[config.mk]
export PLATFORM = ihp-sg13g2
export DESIGN_NAME = operand_issue
export DESIGN_NICKNAME = d
export VERILOG_FILES = /design/src/rtl/operand_issue_pkg.sv /design/src/rtl/operand_bypass.sv /design/src/rtl/operand_issue.sv
export SDC_FILE = /design/constraint.sdc
export NUM_CORES = 1
export LEC_CHECK = 0
export ABC_AREA = 1
export BUFFER_PORTS_ARGS = -buffer_cell sg13g2_buf_2
export CAP_MARGIN = 20
export CELL_PAD_IN_SITES_DETAIL_PLACEMENT = 2
export CELL_PAD_IN_SITES_GLOBAL_PLACEMENT = 2
export CORE_UTILIZATION = 32
export CTS_CLUSTER_DIAMETER = 100
export DETAILED_ROUTE_END_ITERATION = 8
export PLACE_DENSITY = 0.85
export SLEW_MARGIN = 5
export SYNTH_ARGS = -nofsm -noshare
export SYNTH_HDL_FRONTEND = slang
export SYNTH_HIERARCHICAL = 1
export SYNTH_SLANG_ARGS = --single-unit
[constraint.sdc]
create_clock -name clk -period 5.75 [get_ports clk]
set_input_delay 1.15 -clock clk [delete_from_list [all_inputs] [get_ports clk]]
set_output_delay 1.15 -clock clk [all_outputs]
set_load 0.05 [all_outputs]
[src/rtl/operand_issue_pkg.sv]
// operand_issue_pkg: shared widths, register constants and control-bundle layout for the issue stage
package operand_issue_pkg;
  localparam int XLEN = 32;
  localparam int CTRL_W = 16;
  localparam logic [4:0] REG_ZERO = 5'd0;
  localparam int CTRL_UNIT_LSB = 0;
  localparam int CTRL_UNIT_W = 4;
  localparam int CTRL_OP_LSB = 4;
  localparam int CTRL_OP_W = 6;
  localparam int CTRL_FLAGS_LSB = 10;
  localparam int CTRL_FLAGS_W = 6;
  function automatic logic live_reg(input logic [4:0] idx);
    return idx != REG_ZERO;
  endfunction
  function automatic logic [CTRL_UNIT_W-1:0] ctrl_unit(input logic [CTRL_W-1:0] c);
    return c[CTRL_UNIT_LSB +: CTRL_UNIT_W];
  endfunction
  function automatic logic [CTRL_OP_W-1:0] ctrl_op(input logic [CTRL_W-1:0] c);
    return c[CTRL_OP_LSB +: CTRL_OP_W];
  endfunction
  function automatic logic [CTRL_FLAGS_W-1:0] ctrl_flags(input logic [CTRL_W-1:0] c);
    return c[CTRL_FLAGS_LSB +: CTRL_FLAGS_W];
  endfunction
endpackage

[src/rtl/operand_bypass.sv]
// operand_bypass: resolves one source operand from x0, same-cycle writebacks or the regfile
module operand_bypass
  import operand_issue_pkg::*;
#(
  parameter int XLEN = operand_issue_pkg::XLEN
) (
  input  logic [4:0]      idx,
  input  logic [XLEN-1:0] rf_data,
  input  logic            rf_valid,
  input  logic [4:0]      wreg0,
  input  logic [4:0]      wreg1,
  input  logic [XLEN-1:0] wdata0,
  input  logic [XLEN-1:0] wdata1,
  input  logic            wen0,
  input  logic            wen1,
  output logic [XLEN-1:0] value,
  output logic            ready
);
  logic hit0, hit1, zero;
  always_comb begin
    zero = !live_reg(idx);
    hit0 = wen0 && wreg0 == idx;
    hit1 = wen1 && wreg1 == idx;
    // port 0 wins over port 1, matching the regfile's last-write order
    value = zero ? '0 : hit0 ? wdata0 : hit1 ? wdata1 : rf_data;
    ready = zero | hit0 | hit1 | rf_valid;
  end
endmodule

[src/rtl/operand_issue.sv]
// operand_issue: reads and bypasses operands, stalls on scoreboard hazards, reserves rd
// and registers the instruction into a single output stage for execute.
module operand_issue
  import operand_issue_pkg::*;
#(
  parameter int XLEN = operand_issue_pkg::XLEN,
  parameter int CTRL_W = operand_issue_pkg::CTRL_W
) (
  input  logic              clk,
  input  logic              reset,
  input  logic              dec_valid,
  output logic              dec_ready,
  input  logic [XLEN-1:0]   dec_pc,
  input  logic [4:0]        dec_rs1,
  input  logic [4:0]        dec_rs2,
  input  logic [4:0]        dec_rd,
  input  logic              dec_use_rs1,
  input  logic              dec_use_rs2,
  input  logic              dec_wr_rd,
  input  logic [XLEN-1:0]   dec_imm,
  input  logic [CTRL_W-1:0] dec_ctrl,
  output logic [4:0]        rs1,
  output logic [4:0]        rs2,
  input  logic              rs1_valid,
  input  logic              rs2_valid,
  input  logic [XLEN-1:0]   rs1_data,
  input  logic [XLEN-1:0]   rs2_data,
  output logic [4:0]        rd,
  output logic              reserve,
  input  logic [4:0]        wreg0,
  input  logic [4:0]        wreg1,
  input  logic [XLEN-1:0]   wdata0,
  input  logic [XLEN-1:0]   wdata1,
  input  logic              wen0,
  input  logic              wen1,
  output logic              ex_valid,
  input  logic              ex_ready,
  output logic [XLEN-1:0]   ex_pc,
  output logic [XLEN-1:0]   ex_op1,
  output logic [XLEN-1:0]   ex_op2,
  output logic [XLEN-1:0]   ex_imm,
  output logic [4:0]        ex_rd,
  output logic              ex_wr_rd,
  output logic [CTRL_W-1:0] ex_ctrl,
  output logic [31:0]       stall_count
);
  logic [XLEN-1:0] val1, val2;
  logic rdy1, rdy2, clash, space, issue;
  operand_bypass #(.XLEN(XLEN)) u_src1 (
    .idx(dec_rs1), .rf_data(rs1_data), .rf_valid(rs1_valid),
    .wreg0(wreg0), .wreg1(wreg1), .wdata0(wdata0), .wdata1(wdata1),
    .wen0(wen0), .wen1(wen1), .value(val1), .ready(rdy1)
  );
  operand_bypass #(.XLEN(XLEN)) u_src2 (
    .idx(dec_rs2), .rf_data(rs2_data), .rf_valid(rs2_valid),
    .wreg0(wreg0), .wreg1(wreg1), .wdata0(wdata0), .wdata1(wdata1),
    .wen0(wen0), .wen1(wen1), .value(val2), .ready(rdy2)
  );
  always_comb begin
    rs1 = dec_rs1;
    rs2 = dec_rs2;
    rd = dec_rd;
    // a writeback to rd lands after the reservation and would silently clear it
    clash = dec_wr_rd && live_reg(dec_rd) &&
            ((wen0 && wreg0 == dec_rd) || (wen1 && wreg1 == dec_rd));
    space = !ex_valid || ex_ready;
    dec_ready = space && (!dec_use_rs1 || rdy1) && (!dec_use_rs2 || rdy2) && !clash;
    issue = dec_valid && dec_ready;
    reserve = issue && dec_wr_rd && live_reg(dec_rd) && !reset;
  end
  always_ff @(posedge clk or posedge reset) begin
    if (reset) begin
      ex_valid <= 1'b0;
      ex_pc <= '0;
      ex_op1 <= '0;
      ex_op2 <= '0;
      ex_imm <= '0;
      ex_rd <= '0;
      ex_wr_rd <= 1'b0;
      ex_ctrl <= '0;
    end else if (issue) begin
      ex_valid <= 1'b1;
      ex_pc <= dec_pc;
      ex_op1 <= val1;
      ex_op2 <= val2;
      ex_imm <= dec_imm;
      ex_rd <= dec_rd;
      ex_wr_rd <= dec_wr_rd;
      ex_ctrl <= dec_ctrl;
    end else if (ex_ready) begin
      ex_valid <= 1'b0;
    end
  end
  always_ff @(posedge clk or posedge reset) begin
    if (reset) stall_count <= '0;
    else if (dec_valid && !dec_ready && !(&stall_count)) stall_count <= stall_count + 32'd1;
  end
endmodule

==> results of run 1 <==
## cells by family (layout without fill, tap and decap cells)
logic type / after synthesis / in the layout / synth area share (%)
simple gates: 503 / 503 / 24.16
xor+xnor: 35 / 35 / 2.667
mux: 146 / 146 / 13.91
flops: 183 / 183 / 47.07
buf+inv: 262 / 798 / 9.821
compound gates: 46 / 46 / 2.381
## through the flow
stage	hold WS, ps	instance area [um^2]	util (%)	cells
floorplan	414.5	19050	-	1175
global placement	282.0	23040	39.13	1653
detailed placement	287.2	23040	39.13	1653
CTS	296.2	24590	41.77	1711
global route	307.6	24590	41.77	1711
finish	299.5	24590	41.77	1711
## power breakdown
part           internal [mW]  switching (mW)
registers               2.07           0.121
clock network          0.831           0.434
logic                  0.391           0.798
total                   3.29            1.35
## cell usage in the layout (no fill, tap or decap), types with 24 or more instances in the layout
cell type,netlist,layout
sg13g2_nand2_2,133,133
sg13g2_nand3_1,143,143
sg13g2_inv_1,181,190
sg13g2_mux2_1,146,146
sg13g2_o21ai_1,30,30
sg13g2_buf_8,12,33
sg13g2_dfrbpq_1,183,183
sg13g2_nor2_1,24,24
sg13g2_buf_1,35,106
sg13g2_xnor2_1,25,25
sg13g2_buf_2,16,443
sg13g2_nand2_1,148,148
## layout make-up
| type | instances | area (um^2) | share of cell area [%] |
|---|---|---|---|
| clock buffers | 49 | 1504 | 6.117 |
| clock inverters | 9 | 48.99 | 0.1992 |
| inverters | 191 | 1072 | 4.361 |
| multi-input cells | 730 | 8212 | 33.39 |
| flip-flops and latches | 183 | 8965 | 36.46 |
| repair buffers | 549 | 4788 | 19.47 |
## routing by layer
metal / part of all wire, % / GRT usage (%)
Metal2: 52 / 24.70
Metal3: 47 / 17.03
Metal4: 0.97 / 0
Metal5: 0 / 0
## worst max-delay path, stage by stage
cell and delay (ps):
sg13g2_buf_2 60, sg13g2_buf_1 150, sg13g2_nand2_1 70, sg13g2_nor2b_1 110
sg13g2_nand3_1 340, sg13g2_nand3b_1 130, sg13g2_inv_1 50, sg13g2_a221oi_1 140
sg13g2_nand2_1 110, sg13g2_inv_1 60, sg13g2_nand2_1 200, sg13g2_nor3_1 130
sg13g2_buf_2 190
## sequential cells by signal (all words and copies together), names as in the netlist
| register | count |
|---|---|
| stall_count | 32 |
| ex_op2 | 32 |
| ex_valid | 1 |
| ex_imm | 32 |
| ex_ctrl | 16 |
| ex_rd | 5 |
| ex_op1 | 32 |
| ex_pc | 32 |
| ex_wr_rd | 1 |
## final timing paths
path                                       startpoint                           to  slack, ps
min in group asynchronous                       reset         ex_rd[3]$_DFFE_PP0P_       1220
setup reg to reg           stall_count[0]$_DFFE_PP0P_  stall_count[12]$_DFFE_PP0P_       2640
hold reg to reg                  ex_rd[3]$_DFFE_PP0P_         ex_rd[3]$_DFFE_PP0P_        300
setup / recovery                             wreg1[0]                      reserve       1710
hold / removal                   ex_rd[3]$_DFFE_PP0P_         ex_rd[3]$_DFFE_PP0P_        300
max in group asynchronous                       reset        ex_pc[24]$_DFFE_PP0P_       3270
==> summary by stage, run 1 <==
Place
The quantity of I/O buffers inserted on ports is 443. Once detailed placement completed, the half-perimeter wirelength came to 50830 um. The congestion estimate from routability-driven global placement came to about 0.59. The worst slack after detailed placement is 1728 ps.

Setup path
Data arrives at the worst endpoint at approximately 2900 ps. In this run the worst path has a maximum fanout of 8. The element type at the critical path end is an output port.

For the worst flop-to-flop path, the logic depth is 18. The setup path with the least slack is of type in2out. The critical path data required time is 4600 ps. The worst setup path is launched from an input port.

Layout
0 antenna diodes ended up in the layout. Of the cells placed in the final design, the portion with a size suffix greater than 1 is 38.63%. After the last flow step, the layout net total stands at roughly 1900. From synthesis to final layout, the design area changed by 29.10%. Counting the fill cells in the layout gives between 3000 and 4000.

Floorplan
The initialized floorplan defines 64 standard-cell rows. The tap cell count is 0. In this run the horizontal extent of the chip is 279.0 um. The vertical extent of the die is 279.0 um. The I/O pin count is 444. The initial core utilization is 32.35%.

The area of the die is 77830 um^2. The region available for standard cell placement spans 58870 um^2.

Yosys
The synthesized flop and latch total is 183. A synthesized cell averages around 16 um^2. The net count of the mapped netlist is 1419.

The area share of the leading cell type in the synthesized netlist is 47.07%. The cell accounting for the most synthesized area is sg13g2_dfrbpq_1. Synthesis produced 1175 cells. Sorting the synthesized cells by area gives the leading types as sg13g2_dfrbpq_1, sg13g2_mux2_1, sg13g2_nand2_2. The number of different library cells used by synthesis comes to 29. After synthesis, the most frequently instantiated cells are sg13g2_dfrbpq_1, sg13g2_inv_1, sg13g2_nand2_1. The most used flip-flop cell after synthesis is sg13g2_dfrbpq_1.

The share of the Yosys chip area taken by registers is 47.07%. sg13g2_dfrbpq_1 is the most common cell in the netlist. The cell area that synthesis handed to floorplanning was 19050 um^2. The total number of yosys warnings is 5.

Hold path
The number of cells on the worst hold path is 2. The min-delay analysis places its worst path in the category reg2reg.

Status
The flow ran to the end, but the final reports show violations. The checks that failed: fanout limit.

CTS
The CTS buffer count is roughly 50. The post-CTS setup-driven buffer insertion count is 0. The deepest level of the CTS H-tree is 5. The clock tree from TritonCTS is done. The number of hold buffers added after CTS is 0. The library cell used as clock root buffer is sg13g2_buf_8. Clock-pin slew was measured on the worst setup and hold paths at 40 ps. The tree built by TritonCTS fans out to 183 sinks.

Once the clock tree was built, the resizer swapped 0 gates to a different size. The clock reaches the later pin of the worst-skew pair after 380 ps. The clock passes through at most 3 buffers.

STA
Setup violations remaining at the end of the flow were counted as 0. The upper clock frequency limit is 247.4 MHz. The max-slew violation count came to 0. Setup slack closes at 1708 ps.

Setup repair after global routing left no endpoint under its margin. The total count of hold-check failures in the final report came to 0. Between clock sinks in the finished design, the worst skew comes to 8.318 ps. The max-fanout violation count came to 1. The setup TNS after final layout is 0 ps. The tightest slew margin relative to the limit is 84.74%. The final critical delay including setup and external delays is 4042 ps. After layout, the worst path uses 70.30% of the clock period. The pin slew with the least headroom to its limit is 382.5 ps.

Route
In the final routing, the length of wire on Metal2 measures 32470 um. For this block, the routed nets add up to 62120 um of wire. The routed design uses 600 um of Metal4 wire. The detailed router finished its first iteration with 468 violations. After detailed routing, the number of vias per cell comes to approximately 5.6.

The post-detailed-route DRC marker count is 0. The via total after detailed routing is 9631. The detail route stage leaves a number of antenna-violating nets equal to 0.

The length of routed Metal3 wiring is around 29000 um. The first detailed-routing pass took 5 iterations. The routed wirelength normalized by instance count is 36.31 um.

Power
The worst voltage drop across the vdd grid is 5.393 mV. Power spread over the standard cell area amounts to 189.0 nW/um^2. The leakage power total is 2271 nW. The design draws 4.648 mW.

Global route
The maximum number of pins on one net before global-route repair is 17. The total overflow left after global routing is 0. Global routing consumed, over all layers together, between 10% and 20% of the routing resources. The first global-routing pass estimated 89500 um of wire. The via count of the first global-routing pass is 10920. The number of antenna violations at the first check in global routing came to 0.

Run
Across the run, the number of max-cap violations was 0.
(Power assumes the default switching activity.)
==> run 2: changes to the inputs <==
--- a/config.mk
+++ b/config.mk
@@ -5,15 +5,15 @@
 export SDC_FILE = /design/constraint.sdc
 export NUM_CORES = 1
 export LEC_CHECK = 0
-export ABC_AREA = 1
+export ABC_AREA = 0
 export BUFFER_PORTS_ARGS = -buffer_cell sg13g2_buf_2
 export CAP_MARGIN = 20
 export CELL_PAD_IN_SITES_DETAIL_PLACEMENT = 2
 export CELL_PAD_IN_SITES_GLOBAL_PLACEMENT = 2
-export CORE_UTILIZATION = 32
+export CORE_UTILIZATION = 30
 export CTS_CLUSTER_DIAMETER = 100
 export DETAILED_ROUTE_END_ITERATION = 8
-export PLACE_DENSITY = 0.85
+export PLACE_DENSITY = 0.81
 export SLEW_MARGIN = 5
 export SYNTH_ARGS = -nofsm -noshare
 export SYNTH_HDL_FRONTEND = slang
==> constraint.sdc (replaced) <==
create_clock -name clk -period 3.7 [get_ports clk]
set_input_delay 0.74 -clock clk [delete_from_list [all_inputs] [get_ports clk]]
set_output_delay 0.74 -clock clk [all_outputs]
set_load 0.05 [all_outputs]
==> run 2 against run 1 <==
Effect of this change:
- the run still ends with fanout limit unresolved
- clock power rose by 54%
- flip-flop and latch count stayed put
- critical path depth down 2
- utilization is 2.8 points lower
- synthesized area grew 2.7%
- critical path type unchanged
==> summary by stage, run 2 <==
STA
The clock skew after layout is 7.549 ps (-0.7696 ps). The total count of hold-check failures in the final report is 0 (unchanged). The pin slew with the least headroom to its limit is 761.7 ps (+379.2 ps). The post-route clock period utilization is 84.26%. The setup TNS after final layout came to 0 ps (unchanged). Setup repair after global routing left no endpoint under its margin. The upper clock frequency limit is 320.7 MHz. The final-report setup violation count was 0 (unchanged). The worst setup slack after layout is 582.2 ps (-1125 ps). The worst path needs 3118 ps of the cycle, external delays included. The tightest slew margin relative to the limit is 69.62% (-15 points). The max-slew violation count is 0 (unchanged). The max-fanout violation count is 1 (unchanged).

Global route
The number of antenna violations at the first check in global routing is 0 (unchanged). The global-route wire length before repair is 96540 um (+7.9%). The sum of overflow across all layers after global routing was 0 (unchanged). The via count of the first global-routing pass was 11380 (+4.3%). The overall routing resource usage came to 10.35% (+0.087 points). The maximum number of pins on one net before global-route repair is 17 (unchanged).

Floorplan
The number of rows in the core area came to 67 (+4.7%). The vertical extent of the die is 290.4 um (+4.1%). The area of the die is 84340 um^2 (+8.4%). The area of the core region came to 64550 um^2 (+9.6%). The initial core utilization is 30.32% (-2.0 points). The overall die width was 290.4 um (+4.1%).

The tap cell count is 0 (unchanged). The I/O pin count is 444 (unchanged).

Route
The length of the first detailed-routing pass in iterations is 4 (-1). The number of design-rule violations left by the first detailed-router iteration is 738 (+58%). The routed wirelength normalized by instance count is 41.70 um (+15%).

The length of routed Metal3 wiring was 30490 um (+4.9%). The post-detailed-route DRC marker count is 0 (unchanged). The routed length on Metal4 is 1868 um (+210%). The via total after detailed routing came to 10540 (+9.4%). The post-detailed-route count of antenna-violating nets is 0 (unchanged). The Metal2 wire length is 35990 um (+11%). The via count normalized by instance count is 6.430 (+14%). The wire length after detailed routing is 68350 um (+10%).

Run
The total of max-cap violations is 0 (unchanged).

Yosys
Yosys attributes the largest share of cell area to sg13g2_dfrbpq_1, sg13g2_mux2_1, sg13g2_a22oi_1. In the synthesized netlist the dominant register cell turns out to be sg13g2_dfrbpq_1. The net count of the mapped netlist is 1332 (-6.1%). The cell accounting for the most synthesized area is sg13g2_dfrbpq_1. In the post-synthesis netlist, the cell with the most instances is sg13g2_dfrbpq_1. The total number of yosys warnings was 5 (unchanged).

The post-synthesis sequential area ratio was 45.82% (-1.2 points). After synthesis, the most frequently instantiated cells are sg13g2_dfrbpq_1, sg13g2_mux2_1, sg13g2_nand2_1. The distinct cell type count of the synthesized netlist is 28 (-3.4%).

The number of instances in the synthesized netlist is 1088 (-7.4%). The synthesized area per cell is 17.99 um^2 (+11%). The synthesized flop and latch total was 183 (unchanged). The netlist area before placement was 19570 um^2 (+2.7%).

The area share of the leading cell type in the synthesized netlist is 45.82% (-1.2 points).

Setup path
The arrival time of data at the critical path endpoint is 2380 ps (-510 ps). The critical path ends at reserve. The setup slack on the worst flop-to-flop path is 1820 ps (-820 ps).

The capturing point of the worst reg2reg path is ex_imm[25]$_DFFE_PP0P_. The maximum fanout count along the critical path was 6 (-2). The worst register-to-register path begins at ex_valid$_DFFE_PP0P_.

The worst setup path is of the in2out kind. The number of cell instances on the worst register-to-register path was 9 (-9). STA classifies the critical path startpoint as an input port. The critical path data required time is 2960 ps (-1640 ps). The most critical setup path has its startpoint at dec_rs1[4].

The element type at the critical path end is an output port.

CTS
TritonCTS built the clock tree. The later-pin clock latency in the skew report is 380 ps (about the same). The clock transition at the registers of the reported paths is 30 ps (about the same). The post-CTS setup-driven buffer insertion count is 0 (unchanged).

The CTS buffer count was 49 (unchanged). The worst-case clock buffer depth was 3 (unchanged). The count of cells resized by post-cts repair is 0 (unchanged). The library cell used as clock root buffer is sg13g2_buf_8.

The deepest level of the CTS H-tree is 5 (unchanged). The number of hold buffers added after CTS is 0 (unchanged). The clock sink count is 183 (unchanged).

Layout
The synthesis-to-finish area growth is 28.45%. The most common cell after layout, fill and taps aside is sg13g2_buf_2. In the layout the commonest cells are sg13g2_buf_2, sg13g2_dfrbpq_1, sg13g2_buf_1. The antenna cell count is 0 (unchanged). The proportion of layout cells with a drive suffix above 1 was 31.36% (-7.3 points). The post-layout net count is 1876 (-3.7%).

Power
The power density of the placed cells is 286.4 nW/um^2 (+52%). The worst voltage drop across the vdd grid was 3.744 mV (-31%). The leakage power total is 2593 nW (+14%).

Status
The checks that failed: fanout limit. The flow ran to the end, but the final reports show violations.

Hold path
In this run the worst hold path is classified as reg2reg.

Place
The HPWL after detailed placement is 57720 um (+14%). The final weighted congestion of routability-driven global placement is 0.6119 (+2.9%). The worst slack after detailed placement is 490.6 ps (-1237 ps). The quantity of I/O buffers inserted on ports is 443 (unchanged).
[run 2: cell count changes after synthesis, moves of 39 or more]
cell            change
sg13g2_nand3_1    -128
sg13g2_inv_1      -170
sg13g2_and3_1      +66
sg13g2_o21ai_1     +39
sg13g2_a22oi_1    +129
sg13g2_nor4_1      +65
sg13g2_nand2_2    -131
[run 2: how the worst min path moves through the flow]
stage | start | depth (start not counted) | end
global placement | stall_count[26]$_DFFE_PP0P_ | 1 | stall_count[26]$_DFFE_PP0P_
CTS | stall_count[16]$_DFFE_PP0P_ | 1 | stall_count[16]$_DFFE_PP0P_
global route | stall_count[16]$_DFFE_PP0P_ | 1 | stall_count[16]$_DFFE_PP0P_
finish | stall_count[16]$_DFFE_PP0P_ | 1 | stall_count[16]$_DFFE_PP0P_
detailed placement | stall_count[11]$_DFFE_PP0P_ | 1 | stall_count[11]$_DFFE_PP0P_
floorplan | stall_count[5]$_DFFE_PP0P_ | 1 | stall_count[5]$_DFFE_PP0P_
[run 2: cell type report]
class / count / area [um^2]
Clock inverter: 9 / 48.99
Clock buffer: 49 / 1504
Multi-Input combinational cell: 773 / 9277
Timing Repair Buffer: 614 / 5282
Fill cell: 4286 / 39410
Sequential cell: 183 / 8965
Inverter: 11 / 61.69
[run 2: stage by stage]
stage	std cells	power (mW)	hold slack [ps]	instance area, um^2	utilization (%)
after floorplan	1088	4.602	413.7	19570	-
final	1639	7.199	300.9	25140	38.94
after detailed placement	1581	5.273	288.9	23590	36.54
after global placement	1581	5.228	282.7	23590	36.54
after global routing	1639	7.451	314.7	25140	38.94
after CTS	1639	7.245	300.4	25140	38.94
[run 2: power breakdown]
group | internal [mW] | total [mW] | switching, mW
combinational | 0.616 | 1.87 | 1.25
sequential | 3.20 | 3.37 | 0.168
clock | 1.29 | 1.96 | 0.664
total | 5.11 | 7.20 | 2.09
[run 2: metal layers]
| metal | vias up | part of all wire [%] | global-route usage [%] |
|---|---|---|---|
| Metal1 | 5231 | - | - |
| Metal2 | 5078 | 53 | 25.39 |
| Metal3 | 230 | 45 | 16.42 |
| Metal4 | 0 | 2.7 | 0.5182 |
| Metal5 | - | 0 | 0 |
[run 2: worst max-delay path, cell delays in order]
cell	delay, ps
sg13g2_buf_2	90
sg13g2_xor2_1	200
sg13g2_nor4_1	170
sg13g2_a21o_1	230
sg13g2_or3_1	140
sg13g2_nand2b_1	80
sg13g2_nand3_1	180
sg13g2_inv_1	70
sg13g2_o21ai_1	140
sg13g2_nor4_1	140
sg13g2_buf_2	200
[run 2: kinds of logic (layout without fill, tap and decap cells)]
group,after synthesis,in the layout,share of synthesized area (%)
xor+xnor,58,58,4.303
mux,152,152,14.10
simple gates,358,358,18.18
buf+inv,132,683,6.788
compound gates,205,205,10.82
flops,183,183,45.82
